This run uses the ASAP7 PDK with modified .lib files. The gates' delay, capacitance and power values were changed, so the results differ from those of the original ASAP7. The other PDK files (.lef, .gds, wire RC) are unchanged.

File: src/rtl/load_store_unit_pkg.sv
// -----------------------------------------------------------------------------
// load_store_unit_pkg
//   Shared definitions for the load/store unit:
//   - RV32I funct3 codes for loads and stores
//   - datamem access-size encoding driven on dmem_sel
//   - FSM state encoding
//   - small helpers for legality, alignment and access size
// -----------------------------------------------------------------------------
package load_store_unit_pkg;

  // RV32I funct3 codes. Stores reuse the B/H/W codes.
  localparam logic [2:0] F3_B  = 3'b000;
  localparam logic [2:0] F3_H  = 3'b001;
  localparam logic [2:0] F3_W  = 3'b010;
  localparam logic [2:0] F3_BU = 3'b100;
  localparam logic [2:0] F3_HU = 3'b101;

  typedef enum logic [2:0] {
    SEL_BYTE = 3'd0,
    SEL_HALF = 3'd1,
    SEL_WORD = 3'd2
  } dmem_sel_e;

  typedef enum logic [1:0] {
    IDLE    = 2'd0,
    ISSUE   = 2'd1,
    CAPTURE = 2'd2,
    RESP    = 2'd3
  } state_e;

  // Stores only have signed-width codes; loads add the unsigned variants.
  function automatic logic funct3_legal(input logic is_write, input logic [2:0] f3);
    if (is_write) return (f3 == F3_B) || (f3 == F3_H) || (f3 == F3_W);
    return (f3 == F3_B) || (f3 == F3_H) || (f3 == F3_W) ||
           (f3 == F3_BU) || (f3 == F3_HU);
  endfunction

  // funct3[1:0] encodes the access size for every legal code.
  function automatic logic is_aligned(input logic [2:0] f3, input logic [1:0] addr_lo);
    case (f3[1:0])
      2'b00:   return 1'b1;
      2'b01:   return ~addr_lo[0];
      default: return addr_lo == 2'b00;
    endcase
  endfunction

  function automatic dmem_sel_e size_sel(input logic [2:0] f3);
    case (f3[1:0])
      2'b00:   return SEL_BYTE;
      2'b01:   return SEL_HALF;
      default: return SEL_WORD;
    endcase
  endfunction

endpackage

File: src/rtl/load_store_unit_load_extend.sv
// -----------------------------------------------------------------------------
// load_extend
//   Turns the right-justified assembled load data into the architectural
//   result: sign-extend for LB/LH, zero-extend for LBU/LHU, pass LW through.
//   Any other funct3 yields zero.
//   Ports:
//     asm_data  in  32  assembled load data, right-justified
//     funct3    in   3  RV32I load funct3
//     rdata     out 32  extended result
// -----------------------------------------------------------------------------
module load_extend
  import load_store_unit_pkg::*;
(
  input  logic [31:0] asm_data,
  input  logic [2:0]  funct3,
  output logic [31:0] rdata
);

  always_comb begin
    rdata = '0;
    case (funct3)
      F3_B:    rdata = {{24{asm_data[7]}}, asm_data[7:0]};
      F3_H:    rdata = {{16{asm_data[15]}}, asm_data[15:0]};
      F3_W:    rdata = asm_data;
      F3_BU:   rdata = {24'd0, asm_data[7:0]};
      F3_HU:   rdata = {16'd0, asm_data[15:0]};
      default: rdata = '0;
    endcase
  end

endmodule

File: src/rtl/load_store_unit.sv
// -----------------------------------------------------------------------------
// load_store_unit
//   Single-outstanding RV32I load/store unit in front of a one-cycle-latency
//   data memory. Aligned accesses use one beat at their natural size;
//   misaligned halves/words are split into 2/4 byte beats. Illegal funct3 or
//   out-of-range addresses fault without touching memory.
//   Ports:
//     clk, rst                          clock, synchronous active-high reset
//     req_valid/req_ready               request handshake (ready only in IDLE)
//     req_write, req_funct3, req_addr,
//     req_wdata                         request fields
//     resp_valid/resp_ready             response handshake
//     resp_rdata, resp_fault, resp_split response fields
//     dmem_addr, dmem_data, dmem_sel,
//     dmem_write, dmem_out              datamem port
// -----------------------------------------------------------------------------
module load_store_unit
  import load_store_unit_pkg::*;
#(
  parameter int ADDR_W = 12
) (
  input  logic              clk,
  input  logic              rst,
  input  logic              req_valid,
  output logic              req_ready,
  input  logic              req_write,
  input  logic [2:0]        req_funct3,
  input  logic [31:0]       req_addr,
  input  logic [31:0]       req_wdata,
  output logic              resp_valid,
  input  logic              resp_ready,
  output logic [31:0]       resp_rdata,
  output logic              resp_fault,
  output logic              resp_split,
  output logic [ADDR_W-1:0] dmem_addr,
  output logic [31:0]       dmem_data,
  output logic [2:0]        dmem_sel,
  output logic              dmem_write,
  input  logic [31:0]       dmem_out
);

  state_e             state_q, state_d;
  logic               write_q, write_d;
  logic [2:0]         funct3_q, funct3_d;
  logic [ADDR_W-1:0]  addr_q, addr_d;
  logic [31:0]        wdata_q, wdata_d;
  logic [1:0]         beat_q, beat_d;
  logic               split_q, split_d;
  logic [31:0]        asm_q, asm_d;
  logic [31:0]        resp_rdata_q, resp_rdata_d;
  logic               resp_fault_q, resp_fault_d;
  logic               resp_split_q, resp_split_d;

  logic               req_fault;
  logic [1:0]         last_beat;
  logic [31:0]        ext_rdata;

  assign req_fault = !funct3_legal(req_write, req_funct3) ||
                     ((req_addr >> ADDR_W) != 32'd0);

  // Split halves take two byte beats, split words four.
  always_comb begin
    last_beat = 2'd0;
    if (split_q) last_beat = (funct3_q[1:0] == 2'b01) ? 2'd1 : 2'd3;
  end

  // Load assembly lives in its own process so the extender can see the
  // final beat's byte in the same cycle without a combinational loop
  // through the FSM block.
  always_comb begin
    asm_d = asm_q;
    if (state_q == IDLE) begin
      asm_d = '0;
    end else if (state_q == CAPTURE && !write_q) begin
      if (split_q) asm_d[{beat_q, 3'b000} +: 8] = dmem_out[7:0];
      else         asm_d = dmem_out;
    end
  end

  load_extend u_load_extend (
    .asm_data (asm_d),
    .funct3   (funct3_q),
    .rdata    (ext_rdata)
  );

  // NOTE: every signal written here gets its hold value first; a path that
  // skips an assignment would otherwise infer a latch.
  always_comb begin
    state_d      = state_q;
    write_d      = write_q;
    funct3_d     = funct3_q;
    addr_d       = addr_q;
    wdata_d      = wdata_q;
    beat_d       = beat_q;
    split_d      = split_q;
    resp_rdata_d = resp_rdata_q;
    resp_fault_d = resp_fault_q;
    resp_split_d = resp_split_q;

    case (state_q)
      IDLE: begin
        if (req_valid && req_ready) begin
          write_d  = req_write;
          funct3_d = req_funct3;
          addr_d   = req_addr[ADDR_W-1:0];
          wdata_d  = req_wdata;
          beat_d   = 2'd0;
          split_d  = !is_aligned(req_funct3, req_addr[1:0]);
          if (req_fault) begin
            resp_rdata_d = '0;
            resp_fault_d = 1'b1;
            resp_split_d = 1'b0;
            state_d      = RESP;
          end else begin
            state_d = ISSUE;
          end
        end
      end
      ISSUE: state_d = CAPTURE;
      CAPTURE: begin
        if (beat_q == last_beat) begin
          resp_rdata_d = write_q ? 32'd0 : ext_rdata;
          resp_fault_d = 1'b0;
          resp_split_d = split_q;
          state_d      = RESP;
        end else begin
          beat_d  = beat_q + 2'd1;
          state_d = ISSUE;
        end
      end
      RESP: if (resp_ready) state_d = IDLE;
      default: state_d = IDLE;
    endcase
  end

  // NOTE: state registers use non-blocking assignments so every flop samples
  // the pre-edge values of its peers, independent of statement order.
  always_ff @(posedge clk) begin
    if (rst) begin
      state_q      <= IDLE;
      write_q      <= 1'b0;
      funct3_q     <= 3'd0;
      addr_q       <= '0;
      wdata_q      <= '0;
      beat_q       <= 2'd0;
      split_q      <= 1'b0;
      asm_q        <= '0;
      resp_rdata_q <= '0;
      resp_fault_q <= 1'b0;
      resp_split_q <= 1'b0;
    end else begin
      state_q      <= state_d;
      write_q      <= write_d;
      funct3_q     <= funct3_d;
      addr_q       <= addr_d;
      wdata_q      <= wdata_d;
      beat_q       <= beat_d;
      split_q      <= split_d;
      asm_q        <= asm_d;
      resp_rdata_q <= resp_rdata_d;
      resp_fault_q <= resp_fault_d;
      resp_split_q <= resp_split_d;
    end
  end

  // rst gates ready and write directly so a reset landing mid-ISSUE cannot
  // complete the pending store beat.
  assign req_ready  = (state_q == IDLE) && !rst;
  assign resp_valid = (state_q == RESP);
  assign resp_rdata = resp_rdata_q;
  assign resp_fault = resp_fault_q;
  assign resp_split = resp_split_q;

  assign dmem_addr  = addr_q + ADDR_W'(beat_q);
  assign dmem_sel   = split_q ? SEL_BYTE : size_sel(funct3_q);
  assign dmem_data  = split_q ? (wdata_q >> {beat_q, 3'b000}) : wdata_q;
  assign dmem_write = (state_q == ISSUE) && write_q && !rst;

endmodule

File: config.mk
export PLATFORM = asap7
export DESIGN_NAME = load_store_unit
export DESIGN_NICKNAME = d
export VERILOG_FILES = /design/src/rtl/load_store_unit_pkg.sv /design/src/rtl/load_store_unit_load_extend.sv /design/src/rtl/load_store_unit.sv
export SDC_FILE = /design/constraint.sdc
export NUM_CORES = 1
export LEC_CHECK = 0
export BC_NLDM_LIB_FILES = /design/modified/asap7sc7p5t_AO_RVT_FF_nldm_211120.lib /design/modified/asap7sc7p5t_INVBUF_RVT_FF_nldm_220122.lib /design/modified/asap7sc7p5t_OA_RVT_FF_nldm_211120.lib /design/modified/asap7sc7p5t_SIMPLE_RVT_FF_nldm_211120.lib /design/modified/asap7sc7p5t_SEQ_RVT_FF_nldm_220123.lib
export BUFFER_PORTS_ARGS = -buffer_cell BUFx2_ASAP7_75t_R
export CAP_MARGIN = 20
export CORE_ASPECT_RATIO = 2
export CORE_MARGIN = 2.5
export CORE_UTILIZATION = 58
export CORNER = BC
export DETAILED_ROUTE_END_ITERATION = 12
export PLACE_DENSITY_LB_ADDON = 0.2
export SKIP_CTS_REPAIR_TIMING = 1
export SYNTH_ARGS = -nofsm -noshare
export SYNTH_HDL_FRONTEND = slang
export SYNTH_SLANG_ARGS = --single-unit
File: constraint.sdc
# times in ps, capacitances in fF
create_clock -name clk -period 1730 [get_ports clk]
set_input_delay 346 -clock clk [delete_from_list [all_inputs] [get_ports clk]]
set_output_delay 346 -clock clk [all_outputs]
set_load 2 [all_outputs]
File: asap7_excerpts/config.mk
# Some lines of asap7/config.mk
# A value set with ?= is a default, which the design's own settings replace.
export DONT_USE_CELLS          = *x1p*_ASAP7* *xp*_ASAP7*
export DONT_USE_CELLS          += SDF* ICG*
export IO_PLACER_H             ?= M4
export IO_PLACER_V             ?= M5
export MIN_ROUTING_LAYER       ?= M2
export MIN_CLK_ROUTING_LAYER   ?= M4
export MAX_ROUTING_LAYER       ?= M7
File: asap7_excerpts/tech.lef
# Some lines of asap7/lef/asap7_tech_1x_201209.lef
LAYER M1
  TYPE ROUTING ;
  DIRECTION VERTICAL ;
  PITCH 0.036 ;
  WIDTH 0.018 ;
END M1
LAYER M2
  TYPE ROUTING ;
  DIRECTION HORIZONTAL ;
  WIDTH 0.018 ;
  PITCH 0.045 0.036 ;
END M2
LAYER M3
  TYPE ROUTING ;
  DIRECTION VERTICAL ;
  PITCH 0.036 ;
  WIDTH 0.018 ;
END M3
LAYER M4
  TYPE ROUTING ;
  DIRECTION HORIZONTAL ;
  PITCH 0.048 ;
  WIDTH 0.024 ;
END M4
LAYER M5
  TYPE ROUTING ;
  DIRECTION VERTICAL ;
  PITCH 0.048 ;
  WIDTH 0.024 ;
END M5
LAYER M6
  TYPE ROUTING ;
  DIRECTION HORIZONTAL ;
  PITCH 0.064 ;
  WIDTH 0.032 ;
END M6
LAYER M7
  TYPE ROUTING ;
  DIRECTION VERTICAL ;
  PITCH 0.064 ;
  WIDTH 0.032 ;
  TYPE ROUTING ;
  DIRECTION VERTICAL ;
END M7
# Some lines of asap7/lef/asap7sc7p5t_28_R_1x_220121a.lef
SITE asap7sc7p5t
  CLASS CORE ;
  SIZE 0.054 BY 0.270 ;
END asap7sc7p5t
File: asap7_excerpts/setRC.tcl
# Some lines of asap7/setRC.tcl
# Resistance in kohm and capacitance in fF, per um of wire. Final timing uses extracted values instead.
set_layer_rc -layer M2 -resistance 4.62311E-02 -capacitance 1.84542E-01
set_layer_rc -layer M3 -resistance 3.63251E-02 -capacitance 1.53955E-01
set_layer_rc -layer M4 -resistance 2.03083E-02 -capacitance 1.89434E-01
set_layer_rc -layer M5 -resistance 1.93005E-02 -capacitance 1.71593E-01
set_layer_rc -layer M6 -resistance 1.18619E-02 -capacitance 1.76146E-01
set_layer_rc -layer M7 -resistance 1.25311E-02 -capacitance 1.47030E-01
set_wire_rc -signal -resistance 3.23151E-02 -capacitance 1.73323E-01
set_wire_rc -clock -resistance 5.13971E-02 -capacitance 1.44549E-01
File: asap7_excerpts/modified/cells.lib
/* modified .lib: these are not the original PDK's values */
/* Excerpt of the modified library that the flow read. It holds, for a selection of cell families,
   the type with the most total area after synthesis of the first run. Some cells of the worst setup
   path after synthesis of the first run are included. Some of that path's arcs have their delay
   table, with only the index points near the path's slews and loads. Where several tables fit an
   arc's edges, the slowest sets its delay; tables that set no delay on this path are left out. The
   other tables are samples, cut to their first index points. All files have the units and
   conditions of the first. Other cells, attributes and tables are omitted. */
/* /design/modified/asap7sc7p5t_AO_RVT_FF_nldm_211120.lib (modified) */
library (asap7sc7p5t_AO_RVT_FF_nldm_211120) {
  delay_model : table_lookup;
  capacitive_load_unit (1,ff);
  leakage_power_unit : "1pW";
  time_unit : "1ps";
  voltage_unit : "1V";
  input_threshold_pct_fall : 50;
  input_threshold_pct_rise : 50;
  nom_voltage : 0.77;
  output_threshold_pct_fall : 50;
  output_threshold_pct_rise : 50;
  slew_lower_threshold_pct_fall : 10;
  slew_lower_threshold_pct_rise : 10;
  slew_upper_threshold_pct_fall : 90;
  slew_upper_threshold_pct_rise : 90;
  lu_table_template (delay_template_7x7_x1) {
    variable_1 : input_net_transition;
    variable_2 : total_output_net_capacitance;
  }
  power_lut_template (power_template_7x7_x1) {
    variable_1 : input_transition_time;
    variable_2 : total_output_net_capacitance;
  }
  cell (AO21x1_ASAP7_75t_R) {
    area : 0.08748;
    leakage_power () {
      value : 77.9143;
    }
    pin (Y) {
      direction : output;
      function : "(A1 * A2) + (B)";
      timing () {
        related_pin : "A1";
        timing_sense : positive_unate;
        timing_type : combinational;
        cell_rise (delay_template_7x7_x1) {
          index_1 ("5, 10, 20");
          index_2 ("0.72, 1.44");
          values ( \
            "12.9208, 15.3044", \
            "13.8408, 16.2283", \
            "15.364, 17.7952" \
          );
        }
      }
      internal_power () {
        related_pin : "B";
        when : "(!A1 * !A2)";
        rise_power (power_template_7x7_x1) {
          index_1 ("5, 10, 20");
          index_2 ("0.72, 1.44, 2.88");
          values ( \
            "0.0871941, 0.0912961, 0.0948535", \
            "0.0830074, 0.0863828, 0.0900648", \
            "0.080556, 0.0836157, 0.0875042" \
          );
        }
      }
    }
    pin (A1) {
      direction : input;
      capacitance : 0.564207;
    }
    pin (A2) {
      direction : input;
      capacitance : 0.577097;
    }
    pin (B) {
      direction : input;
      capacitance : 0.577361;
    }
  }
}
/* /design/modified/asap7sc7p5t_INVBUF_RVT_FF_nldm_220122.lib (modified) */
library (asap7sc7p5t_INVBUF_RVT_FF_nldm_211120) {
  lu_table_template (delay_template_7x7_x1) {
    variable_1 : input_net_transition;
    variable_2 : total_output_net_capacitance;
  }
  cell (BUFx2_ASAP7_75t_R) {
    area : 0.0729;
    leakage_power () {
      value : 78.2807;
    }
    pin (Y) {
      direction : output;
      function : "A";
      timing () {
        related_pin : "A";
        timing_sense : positive_unate;
        timing_type : combinational;
        cell_rise (delay_template_7x7_x1) {
          index_1 ("20, 40");
          index_2 ("2.88, 5.76, 11.52, 23.04, 46.08");
          values ( \
            "25.0263, 30.3065, 40.3137, 60.001, 99.1975", \
            "29.9074, 35.205, 45.3076, 65.0036, 104.194" \
          );
        }
      }
    }
    pin (A) {
      direction : input;
      capacitance : 0.571272;
    }
  }
  cell (INVx1_ASAP7_75t_R) {
    area : 0.04374;
    leakage_power () {
      value : 34.247;
    }
    pin (Y) {
      direction : output;
      function : "!A";
      timing () {
        related_pin : "A";
        timing_sense : negative_unate;
        timing_type : combinational;
        cell_rise (delay_template_7x7_x1) {
          index_1 ("20, 40");
          index_2 ("0.72, 1.44, 2.88");
          values ( \
            "9.7287, 12.9412, 18.0032", \
            "12.9725, 17.2325, 24.0136" \
          );
        }
      }
    }
    pin (A) {
      direction : input;
      capacitance : 0.567484;
    }
  }
}
/* /design/modified/asap7sc7p5t_OA_RVT_FF_nldm_211120.lib (modified) */
library (asap7sc7p5t_OA_RVT_FF_nldm_211120) {
  lu_table_template (delay_template_7x7_x1) {
    variable_1 : input_net_transition;
    variable_2 : total_output_net_capacitance;
  }
  cell (OAI22x1_ASAP7_75t_R) {
    area : 0.1458;
    leakage_power () {
      value : 182.519;
    }
    pin (Y) {
      direction : output;
      function : "(!A1 * !A2) + (!B1 * !B2)";
      timing () {
        related_pin : "A1";
        timing_sense : negative_unate;
        timing_type : combinational;
        cell_rise (delay_template_7x7_x1) {
          index_1 ("5, 10, 20");
          index_2 ("0.72, 1.44");
          values ( \
            "6.52493, 8.26842", \
            "7.48851, 9.22689", \
            "8.89891, 10.9538" \
          );
        }
      }
    }
    pin (A1) {
      direction : input;
      capacitance : 1.2695;
    }
    pin (A2) {
      direction : input;
      capacitance : 1.4153;
    }
    pin (B1) {
      direction : input;
      capacitance : 1.17065;
    }
    pin (B2) {
      direction : input;
      capacitance : 1.32422;
    }
  }
}
/* /design/modified/asap7sc7p5t_SIMPLE_RVT_FF_nldm_211120.lib (modified) */
library (asap7sc7p5t_SIMPLE_RVT_FF_nldm_250407) {
  lu_table_template (delay_template_7x7) {
    variable_1 : input_net_transition;
    variable_2 : total_output_net_capacitance;
  }
  power_lut_template (power_template_7x7) {
    variable_1 : input_transition_time;
    variable_2 : total_output_net_capacitance;
  }
  cell (AND3x1_ASAP7_75t_R) {
    area : 0.08748;
    cell_leakage_power : 59.9685;
    leakage_power () {
      value : 59.9685;
    }
    pin (Y) {
      direction : output;
      function : "(A * B * C)";
      timing () {
        related_pin : "A";
        timing_sense : positive_unate;
        timing_type : combinational;
        cell_rise (delay_template_7x7) {
          index_1 ("5, 10, 20");
          index_2 ("0.72, 1.44");
          values ( \
            "20.524, 23.8597", \
            "22.1603, 25.4774", \
            "25.4036, 28.7382" \
          );
        }
      }
    }
    pin (A) {
      direction : input;
      capacitance : 0.561857;
    }
    pin (B) {
      direction : input;
      capacitance : 0.526704;
    }
    pin (C) {
      direction : input;
      capacitance : 0.555059;
    }
  }
  cell (FAx1_ASAP7_75t_R) {
    area : 0.20412;
    cell_leakage_power : 186.15;
    leakage_power () {
      value : 186.15;
    }
    pin (CON) {
      direction : output;
      function : "(!A * !B) + (!A * !CI) + (!B * !CI)";
      timing () {
        related_pin : "B";
        timing_sense : negative_unate;
        timing_type : combinational;
        when : "(A * !CI)";
        cell_fall (delay_template_7x7) {
          index_1 ("40, 80, 160");
          index_2 ("2.88, 5.76");
          values ( \
            "37.4251, 51.507", \
            "47.6206, 65.1183", \
            "60.5804, 83.4401" \
          );
        }
      }
    }
    pin (SN) {
      direction : output;
      function : "(A * B * !CI) + (A * !B * CI) + (!A * B * CI) + (!A * !B * !CI)";
    }
    pin (A) {
      direction : input;
      capacitance : 1.49159;
    }
    pin (B) {
      direction : input;
      capacitance : 1.63665;
    }
    pin (CI) {
      direction : input;
      capacitance : 1.20544;
    }
  }
  cell (NAND2x1_ASAP7_75t_R) {
    area : 0.08748;
    cell_leakage_power : 91.2785;
    leakage_power () {
      value : 91.2785;
    }
    pin (Y) {
      direction : output;
      function : "(!A) + (!B)";
      timing () {
        related_pin : "A";
        timing_sense : negative_unate;
        timing_type : combinational;
        cell_rise (delay_template_7x7) {
          index_1 ("5, 10, 20");
          index_2 ("0.72, 1.44, 2.88");
          values ( \
            "11.1671, 14.0504, 19.655", \
            "13.5273, 16.4278, 22.0706", \
            "17.7038, 21.1549, 27.0202" \
          );
        }
      }
      internal_power () {
        related_pin : "B";
        rise_power (power_template_7x7) {
          index_1 ("5, 10, 20");
          index_2 ("0.72, 1.44, 2.88");
          values ( \
            "0.217553, 0.237856, 0.256433", \
            "0.198421, 0.216036, 0.236525", \
            "0.191658, 0.202196, 0.216333" \
          );
        }
      }
    }
    pin (A) {
      direction : input;
      capacitance : 0.809235;
    }
    pin (B) {
      direction : input;
      capacitance : 0.810412;
    }
  }
  cell (NOR2x1_ASAP7_75t_R) {
    area : 0.08748;
    cell_leakage_power : 37.6158;
    leakage_power () {
      value : 37.6158;
    }
    pin (Y) {
      direction : output;
      function : "(!A * !B)";
      timing () {
        related_pin : "A";
        timing_sense : negative_unate;
        timing_type : combinational;
        cell_rise (delay_template_7x7) {
          index_1 ("5, 10");
          index_2 ("0.72, 1.44");
          values ( \
            "5.90341, 7.54702", \
            "6.96379, 8.65986" \
          );
        }
      }
    }
    pin (A) {
      direction : input;
      capacitance : 1.18749;
    }
    pin (B) {
      direction : input;
      capacitance : 1.20357;
    }
  }
  cell (OR3x1_ASAP7_75t_R) {
    area : 0.08748;
    pin (Y) {
      direction : output;
      function : "(A) + (B) + (C)";
      timing () {
        related_pin : "C";
        timing_sense : positive_unate;
        timing_type : combinational;
        cell_fall (delay_template_7x7) {
          index_1 ("10, 20, 40");
          index_2 ("1.44, 2.88");
          values ( \
            "37.1178, 43.9309", \
            "39.8232, 46.6395", \
            "44.0398, 51.053" \
          );
        }
      }
    }
    pin (A) {
      direction : input;
      capacitance : 0.496808;
    }
    pin (B) {
      direction : input;
      capacitance : 0.466022;
    }
    pin (C) {
      direction : input;
      capacitance : 0.491164;
    }
  }
  cell (OR4x1_ASAP7_75t_R) {
    area : 0.10206;
    cell_leakage_power : 55.315;
    leakage_power () {
      value : 55.315;
    }
    pin (Y) {
      direction : output;
      function : "(A) + (B) + (C) + (D)";
    }
    pin (A) {
      direction : input;
      capacitance : 0.499267;
    }
    pin (B) {
      direction : input;
      capacitance : 0.46637;
    }
    pin (C) {
      direction : input;
      capacitance : 0.465374;
    }
    pin (D) {
      direction : input;
      capacitance : 0.479137;
    }
  }
  cell (TIELOx1_ASAP7_75t_R) {
    area : 0.04374;
    cell_leakage_power : 1.59875;
    leakage_power () {
      value : 1.59875;
    }
    pin (L) {
      direction : output;
      function : "0";
    }
  }
  cell (XOR2x2_ASAP7_75t_R) {
    area : 0.16038;
    cell_leakage_power : 123.022;
    leakage_power () {
      value : 123.022;
    }
    pin (Y) {
      direction : output;
      function : "(A * !B) + (!A * B)";
      timing () {
        related_pin : "B";
        timing_sense : non_unate;
        timing_type : combinational;
        cell_rise (delay_template_7x7) {
          index_1 ("10, 20");
          index_2 ("1.44, 2.88");
          values ( \
            "33.2637, 36.7033", \
            "37.1415, 40.5782" \
          );
        }
      }
    }
    pin (A) {
      direction : input;
      capacitance : 0.955993;
    }
    pin (B) {
      direction : input;
      capacitance : 1.03847;
    }
  }
}
/* /design/modified/asap7sc7p5t_SEQ_RVT_FF_nldm_220123.lib (modified) */
library (asap7sc7p5t_SEQ_RVT_FF_nldm_220123) {
  lu_table_template (delay_template_7x7) {
    variable_1 : input_net_transition;
    variable_2 : total_output_net_capacitance;
  }
  power_lut_template (passive_power_template_7x1) {
    variable_1 : input_transition_time;
  }
  cell (DFFHQNx1_ASAP7_75t_R) {
    area : 0.2916;
    leakage_power () {
      value : 232.075;
    }
    pin (QN) {
      direction : output;
      function : "IQN";
      timing () {
        related_pin : "CLK";
        timing_sense : non_unate;
        timing_type : rising_edge;
        cell_fall (delay_template_7x7) {
          index_1 ("5, 10");
          index_2 ("0.72, 1.44, 2.88");
          values ( \
            "50.587, 56.1887, 65.2578", \
            "52.9812, 58.5878, 67.6591" \
          );
        }
      }
    }
    pin (CLK) {
      direction : input;
      capacitance : 0.558551;
      internal_power () {
        when : "(!D * !QN)";
        fall_power (passive_power_template_7x1) {
          index_1 ("5, 10");
          values ( \
            "0.613148, 0.608199" \
          );
        }
      }
    }
    pin (D) {
      direction : input;
      capacitance : 0.664844;
    }
    ff (IQN,IQNN) {
      clocked_on : "CLK";
      next_state : "!D";
    }
  }
}
(results with the modified .lib)
; ---- Use of the excerpt's cells after synthesis of the first run
[synth_cells_by_type]
columns = cell_type, count, total_area_um2
row1 = DFFHQNx1, 119, 34.700
row2 = AO21x1, 76, 6.648
row3 = NAND2x1, 50, 4.374
row4 = BUFx2, 55, 4.010
row5 = AND3x1, 42, 3.674
row6 = INVx1, 84, 3.674
row7 = OAI22x1, 25, 3.645
row8 = NOR2x1, 35, 3.062
row9 = XOR2x2, 8, 1.283
row10 = OR4x1, 8, 0.816
row11 = OR3x1, 9, 0.787
row12 = FAx1, 1, 0.204
row13 = TIELOx1, 1, 0.044
row14 = types not in the excerpt (20), 194, 22.278
row15 = total, 707, 89.200

; ---- Cell delays on the worst setup path before layout of the first run
; Ideal clock, no wire load.
[synth_launch]
kind = register to output
launch_clk_at_ps = 0.0
[synth_path_arcs]
columns = cell_type, arc, edge_in_out, in_slew_ps, fanout, output_load_fF, arc_delay_ps, t_out_ps
row1 = DFFHQNx1, CLK->QN, rise->fall, 0.0, 1, 0.57, 47.0, 47.0
row2 = BUFx2, A->Y, fall->fall, 18.8, 9, 5.99, 31.0, 78.1
row3 = INVx1, A->Y, fall->rise, 23.2, 4, 2.07, 16.0, 94.0
row4 = BUFx2, A->Y, rise->rise, 20.1, 10, 5.51, 29.9, 123.9
row5 = BUFx2, A->Y, rise->rise, 25.1, 10, 12.15, 42.7, 166.6
row6 = FAx1, B->CON, rise->fall, 50.2, 4, 3.15, 41.4, 208.0
row7 = OR4x1, D->Y, fall->fall, 53.9, 3, 2.67, 61.5, 269.4
row8 = OR3x1, C->Y, fall->fall, 32.7, 3, 1.94, 44.9, 314.3
row9 = OR2x2, B->Y, fall->fall, 24.6, 3, 2.67, 38.3, 352.6
row10 = OR3x1, C->Y, fall->fall, 18.7, 3, 1.94, 41.9, 394.4
row11 = OR2x2, B->Y, fall->fall, 24.6, 1, 1.03, 33.8, 428.2
row12 = XOR2x2, B->Y, fall->rise, 12.3, 1, 2.00, 35.5, 463.7
[synth_capture]
arrival_ps = 463.7
t_required_ps = 1384.0
setup_slack_ps = 920.3

(results with the modified .lib)
==> results.tsv, run 1 <==
stage	metric	value	unit
status	status	finished, final reports clean	
cells_and_area	area of the multi-input gates	46.0	um^2
setup_path	reg2reg start	split_q$_SDFFE_PP0P_	
setup_path	Worst path max stage delay	113	ps
yosys	Yosys warning count	1	
cts	CTS Root Cell	BUFx4	
setup_path	slowest CP cell	INVx1	
power_and_ir_drop	Total Power	0.284	mW
route	1st-iter DRT viols	185	
timing	Slew HR	26.0	%
die	Core Area	150	um^2
cells_and_area	NumNets Final	962	
route	post-DR wirelength/cell	2.43	um
global_routing	global-route wire length before repair	3580	um
setup_path	path depth of the worst reg2reg path	7	
setup_path	CP Launch Type	flop	
die	FP Rows	64	
timing	Tmin final	1013	ps
hold_path	Min-Delay Path Depth	1	
timing	Hold Vio Cnt, Final	0	
route	router iterations before antenna repair	4	
cells_and_area	Layout area overhead	20.4	%
global_routing	vias in the first global route	6779	
yosys	flops & latches, synth	119	
setup_path	crit path capture type	primary output	
cts	clock buffer count from CTS	17	
cts	CTS max path bufs	2	
cts	Clock Latency Late Sink	82	ps
hold_path	Hold/Removal Path Class	reg -> reg	
power_and_ir_drop	VDD IR-drop max	0.00102	V
setup_path	Setup CP Type	reg -> out	
die	die area	310	um^2
timing	Setup TNS	0	ps
cts	TritonCTS clock tree	built	
timing	Max Clk Rate	987	MHz
route	DR DRC count	0	
cts	Clock Pin Slew Worst Setup and Hold Paths	15	ps
setup_path	Worst Path Arrival	667	ps
global_routing	Total Routing Usage GR	9.12	%
cells_and_area	fillers	808	
route	DR WL M4	319	um
cts	clock sink count	119	
die	Initial Util	59.4	%
global_routing	largest net degree at the start of global routing	61	
place	DP Area	102	um^2
timing	worst hold slack	51.0	ps
place	Port Buf Inserts	186	
run	max-capacitance violation count	0	
route	wire length on M3	1230	um
cells_and_area	register area	34.7	um^2
timing	Worst Tran Pin Value	237	ps
route	vias	7148	
cells_and_area	share of cells above drive strength 1	37.8	%
cells_and_area	antenna fix cells	0	
die	Die Ht	22.5	um
setup_path	CP startpoint	beat_q[1]$_SDFFE_PP0P_	
place	HPWL Detailed	1950	um
power_and_ir_drop	static leakage	77.3	nW
timing	Tcrit/Tclk final	58.5	%
place	RD Place Congestion	0.565	
timing	RSZ-0062 raised after global routing	no	
setup_path	CP required	1384	ps
die	Die Width	13.8	um
timing	Final setup viols	0	
yosys	Synth Cell Area	89.2	um^2
setup_path	crit-path max FO	22	
yosys	Cell variety after synth	33	
route	Antenna Nets Post-Route	0	
route	Via density	7.16	
cells_and_area	final instance area	107	um^2
yosys	Mapped Cells	707	
power_and_ir_drop	PwrDens	2640	nW/um^2
route	M2 wire length	645	um
yosys	register area share after synthesis	38.9	%
yosys	syn_nets	812	
hold_path	worst min-delay path startpoint	resp_rdata[16]$_SDFFE_PP0P_	
global_routing	GRT Residual Overflow	0	
route	Post-Route WL	2430	um
setup_path	CP Cell Sequence	INVx1 > FAx1 > OR4x1 > OR3x1 > OR2x2 > OR3x1 > OR2x2 > XOR2x2 > BUFx2	
yosys	post-synthesis area per instance	0.126	um^2
cts	H-tree depth reported by CTS	4	
timing	pins over their slew limit	0	
die	num ports	188	
timing	clk_skew	6.20	ps
[layer usage]
| layer | global-route usage [%] | part of all wire, % |
|---|---|---|
| M7 | 0 | 0 |
| M6 | 0 | 0 |
| M5 | 5.71 | 9.4 |
| M4 | 5.68 | 13 |
| M3 | 19.9 | 51 |
| M2 | 13.3 | 27 |
[state kept, by name, summed over array words and instances, names as in the netlist]
register    count
funct3_q        3
write_q         1
resp_fault      1
wdata_q        32
asm_q          32
beat_q          2
state_q         2
split_q         1
addr_q         12
resp_rdata     32
resp_split      1
[metrics by stage]
step           std cells  utilization (%)  worst slack (ps)
2_1_floorplan        707                -               920
3_3_place_gp         966             68.0               821
3_5_place_dp         966             68.0               809
4_1_cts              998             71.5               720
5_1_grt              998             71.5               694
6_report             998             71.5               717
[area by class of cell]
class	count	share of cell area, %
clock buffers	17	3.14
clock inverters	15	1.75
inverters	84	3.42
multi-input cells	443	42.8
flip-flops and latches	119	32.3
well taps	128	3.48
tie cells	1	0.0407
repair buffers	191	13.0
[cells in the mapped netlist]
cell	number	share of area [%]
DFFHQNx1	119	39
INVx1	84	4.1
AO21x1	76	7.5
BUFx2	55	4.5
NAND2x1	50	4.9
AND3x1	42	4.1
NOR2x1	35	3.4
OA21x2	30	3.4
OA211x2	27	3.5
OAI22x1	25	4.1
OAI21x1	24	3.1
AND2x2	21	2.1
AO32x1	21	2.7
AND4x1	20	2.3
AO22x1	16	2.4
OR2x2	9	0.88
OR3x1	9	0.88
AO222x2	8	1.6
OR4x1	8	0.92
XOR2x2	8	1.4
AOI21x1	5	0.65
BUFx12f	2	0.59
BUFx3	2	0.20
OR5x1	2	0.26
AND5x1	1	0.13
AO31x2	1	0.26
AOI211x1	1	0.20
AOI22x1	1	0.16
BUFx6f	1	0.16
FAx1	1	0.23
NAND2x2	1	0.16
OR2x6	1	0.20
TIELOx1	1	0.049
[worst max-delay path: cells and delay by family, from the launching register on]
| family | cells | cell delay (ps) |
|---|---|---|
| and+or+nand+nor | 5 | 235 |
| buffers and inverters | 2 | 133 |
| DFF | 1 | 111 |
| adders and majority gates | 1 | 69 |
| xor gates and xnor gates | 1 | 32 |
[worst paths after layout]
kind / end / slack [ps]
worst max-delay path: dmem_addr[11] / 717
worst min-delay path: resp_rdata[16]$_SDFFE_PP0P_ / 51
worst max register to register: resp_rdata[31]$_SDFFE_PP0P_ / 1231
worst min register to register: resp_rdata[16]$_SDFFE_PP0P_ / 51
[power breakdown]
group          leakage, nW  internal (mW)  switching [mW]
Clock                 3.85         0.0565          0.0488
Combinational         43.5         0.0341          0.0413
Sequential            30.0         0.0972         0.00597
Total                 77.3          0.188          0.0960
[logic make-up after synthesis]
kind of cell	Yosys count	share of synthesized area, %
xor+xnor	8	1.44
flops	119	38.9
compound gates	235	29.6
fa+ha+maj	1	0.229
other cells	1	0.0490
simple gates	199	20.2
buf+inv	144	9.56
[cells in the final DEF (no fill, tap or decap), drive strengths merged]
cell       n
BUF      208
DFFHQN   119
INV       96
AO21      76
NAND2     51
AND3      42
NOR2      35
OA21      30
OA211     27
OAI22     25
OAI21     24
AO32      21
AND2      21
AND4      20
AO22      16
OR2       10
OR3        9
OR4        8
XOR2       8
AO222      8
AOI21      5
CKINVDC    3
OR5        2
AOI22      1
AOI211     1
AO31       1
AND5       1
FA         1
TIELO      1
(Power assumes the default switching activity.)
==> run 2, diff against run 1 <==
--- a/config.mk
+++ b/config.mk
@@ -5,12 +5,13 @@
 export SDC_FILE = /design/constraint.sdc
 export NUM_CORES = 1
 export LEC_CHECK = 0
+export ABC_AREA = 1
 export BC_NLDM_LIB_FILES = /design/modified/asap7sc7p5t_AO_RVT_FF_nldm_211120.lib /design/modified/asap7sc7p5t_INVBUF_RVT_FF_nldm_220122.lib /design/modified/asap7sc7p5t_OA_RVT_FF_nldm_211120.lib /design/modified/asap7sc7p5t_SIMPLE_RVT_FF_nldm_211120.lib /design/modified/asap7sc7p5t_SEQ_RVT_FF_nldm_220123.lib
 export BUFFER_PORTS_ARGS = -buffer_cell BUFx2_ASAP7_75t_R
 export CAP_MARGIN = 20
 export CORE_ASPECT_RATIO = 2
 export CORE_MARGIN = 2.5
-export CORE_UTILIZATION = 58
+export CORE_UTILIZATION = 56
 export CORNER = BC
 export DETAILED_ROUTE_END_ITERATION = 12
 export PLACE_DENSITY_LB_ADDON = 0.2
==> constraint.sdc (replaced) <==
# times in ps, capacitances in fF
create_clock -name clk -period 982 [get_ports clk]
set_input_delay 196.4 -clock clk [delete_from_list [all_inputs] [get_ports clk]]
set_output_delay 196.4 -clock clk [all_outputs]
set_load 2 [all_outputs]
(results with the modified .lib)
==> run 2 against run 1 <==
  * Register-to-register slack worse by 740 ps
  * Routed wire length up 7.7%
  * Total power up 86%
  * Critical path type unchanged
  * Worst setup slack worse by 390 ps
  * Utilization down 4.2 points
  * Cell area up 13%
  * Critical endpoint is now dmem_addr[8]
  * Flip-flop and latch count unchanged
  * Via count up 7.9%
  * Largest power group is now sequential cells
  * Clock-buffer cell count unchanged
  * Worst hold slack worse by 0.75 ps
==> results.tsv, run 2 <==
stage	metric	value	unit
status	status	finished, final reports clean	
cells_and_area	most common cell after layout, fill and taps aside	BUFx2	
cts	CTS max path bufs	2	
hold_path	Hold/Removal Path Class	reg -> reg	
yosys	share of the synthesized area in the top cell type	33.4	%
place	RD Place Congestion	0.581	
timing	pins over their slew limit	0	
die	FP Rows	70	
yosys	ys flop type	DFFHQNx1	
timing	clk_skew	4.54	ps
yosys	Yosys warning count	1	
setup_path	CP Launch Type	flop	
route	Via density	6.59	
yosys	Synth async-reset ratio	0	%
cts	Clock Pin Slew Worst Setup and Hold Paths	15	ps
power_and_ir_drop	PwrDens	4340	nW/um^2
yosys	syn_nets	970	
timing	Slew HR	11.2	%
cts	TritonCTS clock tree	built	
timing	Tmin final	658	ps
global_routing	Total Routing Usage GR	8.86	%
yosys	Cell variety after synth	33	
setup_path	Worst path max stage delay	145	ps
yosys	Synth Cell Area	104	um^2
yosys	post-synthesis area per instance	0.120	um^2
yosys	leading area contributor after synthesis	DFFHQNx1	
place	Port Buf Inserts	186	
run	max-capacitance violation count	0	
yosys	count leader, synth	NOR2x1	
setup_path	Worst Path Arrival	462	ps
timing	Max Clk Rate	1520	MHz
timing	Worst Tran Pin Value	284	ps
global_routing	vias in the first global route	7536	
setup_path	crit-path max FO	31	
timing	Tcrit/Tclk final	67.0	%
yosys	top cells by area, synth	DFFHQNx1 33%, NOR2x1 13%, OAI21x1 7.3%	
die	num ports	188	
route	post-DR wirelength/cell	2.24	um
timing	PnR worst setup slack	324	ps
setup_path	crit path capture type	primary output	
cts	clock buffer count from CTS	17	
cells_and_area	Layout area overhead	17.0	%
global_routing	global-route wire length before repair	3940	um
global_routing	largest net degree at the start of global routing	59	
timing	Final setup viols	0	
route	Antenna Nets Post-Route	0	
die	Core Area	181	um^2
cells_and_area	Layout Cells excl Fill	1170	
hold_path	worst min-delay path startpoint	resp_split$_SDFFE_PP0P_	
setup_path	Setup CP Type	reg -> out	
cells_and_area	antenna fix cells	0	
cts	CTS Root Cell	BUFx4	
setup_path	CP Cell Sequence	NOR2x1 > FAx1 > NOR2x1 > NAND2x1 > NOR2x1 > NAND2x1 > NOR2x1 > NAND2x1 > XOR2x2 > BUFx2	
route	Post-Route WL	2620	um
setup_path	slowest CP cell	DFFHQNx2	
cells_and_area	commonest cells after routing, fill and taps aside	186 x BUFx2, 155 x NOR2x1, 138 x INVx1	
die	die area	355	um^2
setup_path	reg2reg start	beat_q[0]$_SDFFE_PP0P_	
yosys	Mapped Cells	865	
power_and_ir_drop	Total Power	0.528	mW
setup_path	most used cell, CP	NOR2x1	
place	HPWL Detailed	2100	um
place	DP Cell Count	1141	
timing	RSZ-0062 raised after global routing	no	
place	Place WS	388	ps
global_routing	GRT Residual Overflow	0	
cts	H-tree depth reported by CTS	4	
cells_and_area	fin util	67.2	%
timing	Setup TNS	0	ps
setup_path	CP startpoint	beat_q[0]$_SDFFE_PP0P_	
die	Die Width	14.6	um
yosys	Synth top cells by count	155 x NOR2x1, 137 x INVx1, 119 x DFFHQNx1, 82 x AO21x1, 65 x OAI21x1	
die	Initial Util	57.5	%
cells_and_area	share of cells above drive strength 1	27.2	%
route	vias	7712	
route	router iterations before antenna repair	4	
die	Die Ht	24.3	um
yosys	register area share after synthesis	33.4	%
cts	clock sink count	119	
route	DR DRC count	0	
timing	Hold Vio Cnt, Final	0	
route	1st-iter DRT viols	111	
cts	Clock Latency Late Sink	80	ps
cells_and_area	NumNets Final	1125	
yosys	flops & latches, synth	119	
power_and_ir_drop	static leakage	83.9	nW
setup_path	CP required	786	ps
power_and_ir_drop	VDD IR-drop max	0.00175	V
-- run 2: final timing paths --
kind,end,depth (start not counted),slack [ps]
min,resp_split$_SDFFE_PP0P_,1,50
max reg2reg,resp_rdata[17]$_SDFFE_PP0P_,8,494
min reg2reg,resp_split$_SDFFE_PP0P_,1,50
max,dmem_addr[8],10,324
-- run 2: final cells by class --
cell class | count | area (um^2)
tap | 140 | 4.08
fill | 1035 | 59.2
multi-input combinational | 549 | 57.9
inverter | 144 | 6.42
sequential | 119 | 34.7
timing repair buffer | 188 | 14.0
tie | 1 | 0.0437
clock inverter | 12 | 0.948
clock buffer | 17 | 3.37
-- run 2: per-stage QoR --
| step | area, um^2 | hold slack (ps) |
|---|---|---|
| final | 121 | 50.2 |
| after global placement | 117 | 49.0 |
| after detailed placement | 117 | 49.9 |
| after floorplan | 104 | 48.1 |
| after CTS | 121 | 50.5 |
| after global routing | 121 | 52.0 |
-- run 2: cell families (layout without fill, tap and decap cells) --
group                      after synthesis  in the layout  share of synthesized area, %
and+or+nand+nor                        286            286                          26.6
AOI/OAI and AO/OA                      252            252                          27.4
other                                    1              1                        0.0421
xor gates and xnor gates                10             10                          1.54
DFF                                    119            119                          33.4
buffers and inverters                  196            361                          10.8
adders and majority gates                1              1                         0.197
-- run 2: critical path: cells and delay by family (launching register included) --
kind	cells	cell delay [ps]
buffers and inverters	1	20
and+or+nand+nor	7	141
DFF	1	145
adders and majority gates	1	36
xor gates and xnor gates	1	36
-- run 2: where the power goes --
| group | total (mW) | switching, mW | internal, mW |
|---|---|---|---|
| logic | 0.164 | 0.104 | 0.0600 |
| clock network | 0.179 | 0.0817 | 0.0971 |
| registers | 0.185 | 0.0117 | 0.173 |
| total | 0.528 | 0.197 | 0.330 |
-- run 2: per-layer routing --
layer | vias up | GRT usage (%) | wire, um
M2 | 4039 | 14.3 | 744
M5 | 2 | 4.42 | 199
M4 | 108 | 5.95 | 366
M7 | - | 0 | 0
M3 | 459 | 18.7 | 1300
M1 | 3102 | - | -
M6 | 2 | 0 | 0
==> run 3, diff against run 2 <==
==> constraint.sdc (replaced) <==
# times in ps, capacitances in fF
create_clock -name clk -period 615 [get_ports clk]
set_input_delay 123 -clock clk [delete_from_list [all_inputs] [get_ports clk]]
set_output_delay 123 -clock clk [all_outputs]
set_load 2 [all_outputs]
(results with the modified .lib)
==> run 3 against run 2 <==
  * Cell count is 0.68% higher
  * Clock skew rose by 0.23 ps
  * Register-to-register slack worse by 280 ps
  * Combinational power grew 63%
  * Total power is 63% higher
  * Worst hold slack got worse by 0.24 ps
  * Worst setup slack worse by 230 ps
  * Sequential power increased by 59%
  * First-iteration DRC count up 64%
  * Critical path type unchanged
==> results.tsv, run 3 (synthesized netlist as in run 2, its figures left out) <==
stage	metric	value	unit
setup_path	CP startpoint	beat_q[1]$_SDFFE_PP0P_	
cells_and_area	commonest cells after routing, fill and taps aside	186 x BUFx2, 155 x NOR2x1, 138 x INVx1	
hold_path	worst min-delay path startpoint	req_wdata[30]	
cells_and_area	Layout area overhead	18.3	%
route	M2 wire length	770	um
global_routing	global-route wire length before repair	4030	um
power_and_ir_drop	PwrDens	7000	nW/um^2
cells_and_area	final instance area	123	um^2
setup_path	Worst R2R End	resp_rdata[19]$_SDFFE_PP0P_	
route	wire length on M3	1350	um
timing	Setup TNS	0	ps
place	DP Cell Count	1146	
global_routing	Total Routing Usage GR	9.11	%
die	num ports	188	
route	Via density	6.50	
global_routing	vias in the first global route	7533	
hold_path	Hold/Removal Path Class	in -> reg	
power_and_ir_drop	static leakage	85.0	nW
cells_and_area	antenna fix cells	0	
route	Antenna Nets Post-Route	0	
cts	TritonCTS clock tree	built	
cells_and_area	share of cells above drive strength 1	27.7	%
cells_and_area	NumNets Final	1130	
die	Core Area	181	um^2
die	Die Width	14.6	um
route	DR DRC count	0	
setup_path	crit-path max FO	24	
timing	Tcrit/Tclk final	84.3	%
timing	Tmin final	518	ps
setup_path	Setup CP Type	reg -> out	
setup_path	crit path capture type	primary output	
setup_path	CP required	492	ps
timing	RSZ-0062 raised after global routing	no	
timing	Slew HR	30.0	%
die	FP Rows	70	
route	1st-iter DRT viols	182	
route	vias	7656	
setup_path	reg2reg start	beat_q[0]$_SDFFE_PP0P_	
route	router iterations before antenna repair	4	
cts	clock buffer count from CTS	17	
setup_path	slowest CP cell	DFFHQNx1	
setup_path	CP Cell Sequence	INVx2 > BUFx3 > NOR2x1 > AOI22x1 > OAI22x1 > BUFx2	
power_and_ir_drop	Total Power	0.860	mW
run	max-capacitance violation count	0	
timing	Final setup viols	0	
global_routing	largest net degree at the start of global routing	59	
cts	Clock Latency Late Sink	82	ps
setup_path	CP Launch Type	flop	
timing	pins over their slew limit	0	
cts	clock sink count	119	
die	Die Ht	24.3	um
place	DP Area	118	um^2
global_routing	GRT Residual Overflow	0	
setup_path	Worst path max stage delay	86	ps
timing	clk_skew	4.77	ps
status	status	finished, final reports clean	
cts	CTS Root Cell	BUFx4	
cts	CTS max path bufs	2	
route	post-DR wirelength/cell	2.28	um
cts	Clock Pin Slew Worst Setup and Hold Paths	16	ps
cells_and_area	Layout Cells excl Fill	1178	
setup_path	path depth of the worst reg2reg path	9	
route	Post-Route WL	2680	um
route	DR WL M4	360	um
place	Port Buf Inserts	186	
timing	Hold Vio Cnt, Final	0	
setup_path	worst reg-to-reg setup slack	210	ps
die	die area	355	um^2
power_and_ir_drop	VDD IR-drop max	0.00256	V
setup_path	Setup crit end	dmem_data[10]	
place	RD Place Congestion	0.590	
cells_and_area	most common cell after layout, fill and taps aside	BUFx2	
timing	Max Clk Rate	1930	MHz
setup_path	Worst Path Arrival	395	ps
die	Initial Util	57.5	%
place	HPWL Detailed	2170	um
cts	H-tree depth reported by CTS	4	
timing	Worst Tran Pin Value	224	ps
-- run 3: changes by cell type in the layout (fill, tap and decap cells not counted), sizes merged --
cell / before / now
BUF: 205 / 210
CKINVDC: 0 / 2
INV: 156 / 157
-- run 3: worst min path at each step --
| stage | to | slack, ps | cells after the start |
|---|---|---|---|
| after global placement | resp_split$_SDFFE_PP0P_ | 50 | 1 |
| after detailed placement | resp_split$_SDFFE_PP0P_ | 50 | 1 |
| after floorplan | resp_split$_SDFFE_PP0P_ | 48 | 1 |
| after CTS | wdata_q[30]$_SDFFE_PP0P_ | 48 | 2 |
| final | wdata_q[30]$_SDFFE_PP0P_ | 50 | 2 |
| after global routing | wdata_q[9]$_SDFFE_PP0P_ | 46 | 2 |
-- run 3: through the flow --
stage	util, %	worst slack (ps)	hold WS (ps)
after detailed placement	65.2	189	49.8
after floorplan	-	160	48.1
after global placement	64.9	192	49.6
after CTS	68.0	98.8	47.9
final	68.0	96.6	50.0
after global routing	68.0	83.2	45.7
-- run 3: layout make-up --
type	instances	area, um^2
clock buffers	17	3.37
clock inverters	15	1.68
fillers	1064	57.8
inverters	144	6.42
multi-input cells	549	57.9
flip-flops and latches	119	34.7
well taps	140	4.08
tie cells	1	0.0437
repair buffers	193	14.6
-- run 3: metal layers --
layer	vias to the layer above	track usage, %	share of wire (%)
M5	0	4.70	7.6
M7	-	0	0
M1	3115	-	-
M6	0	0	0
M4	113	5.93	13
M3	444	19.3	50
M2	3984	14.6	29
-- run 3: critical path, delay by kind of cell (launching register included) --
kind,cells,cell delay (ps)
AND/OR/NAND/NOR,1,80
buffers and inverters,3,93
AO/OA/AOI/OAI,2,43
flip-flops,1,86
-- run 3: power breakdown --
group | internal, mW | switching (mW)
sequential | 0.277 | 0.0175
combinational | 0.0975 | 0.169
clock | 0.159 | 0.141
total | 0.533 | 0.327
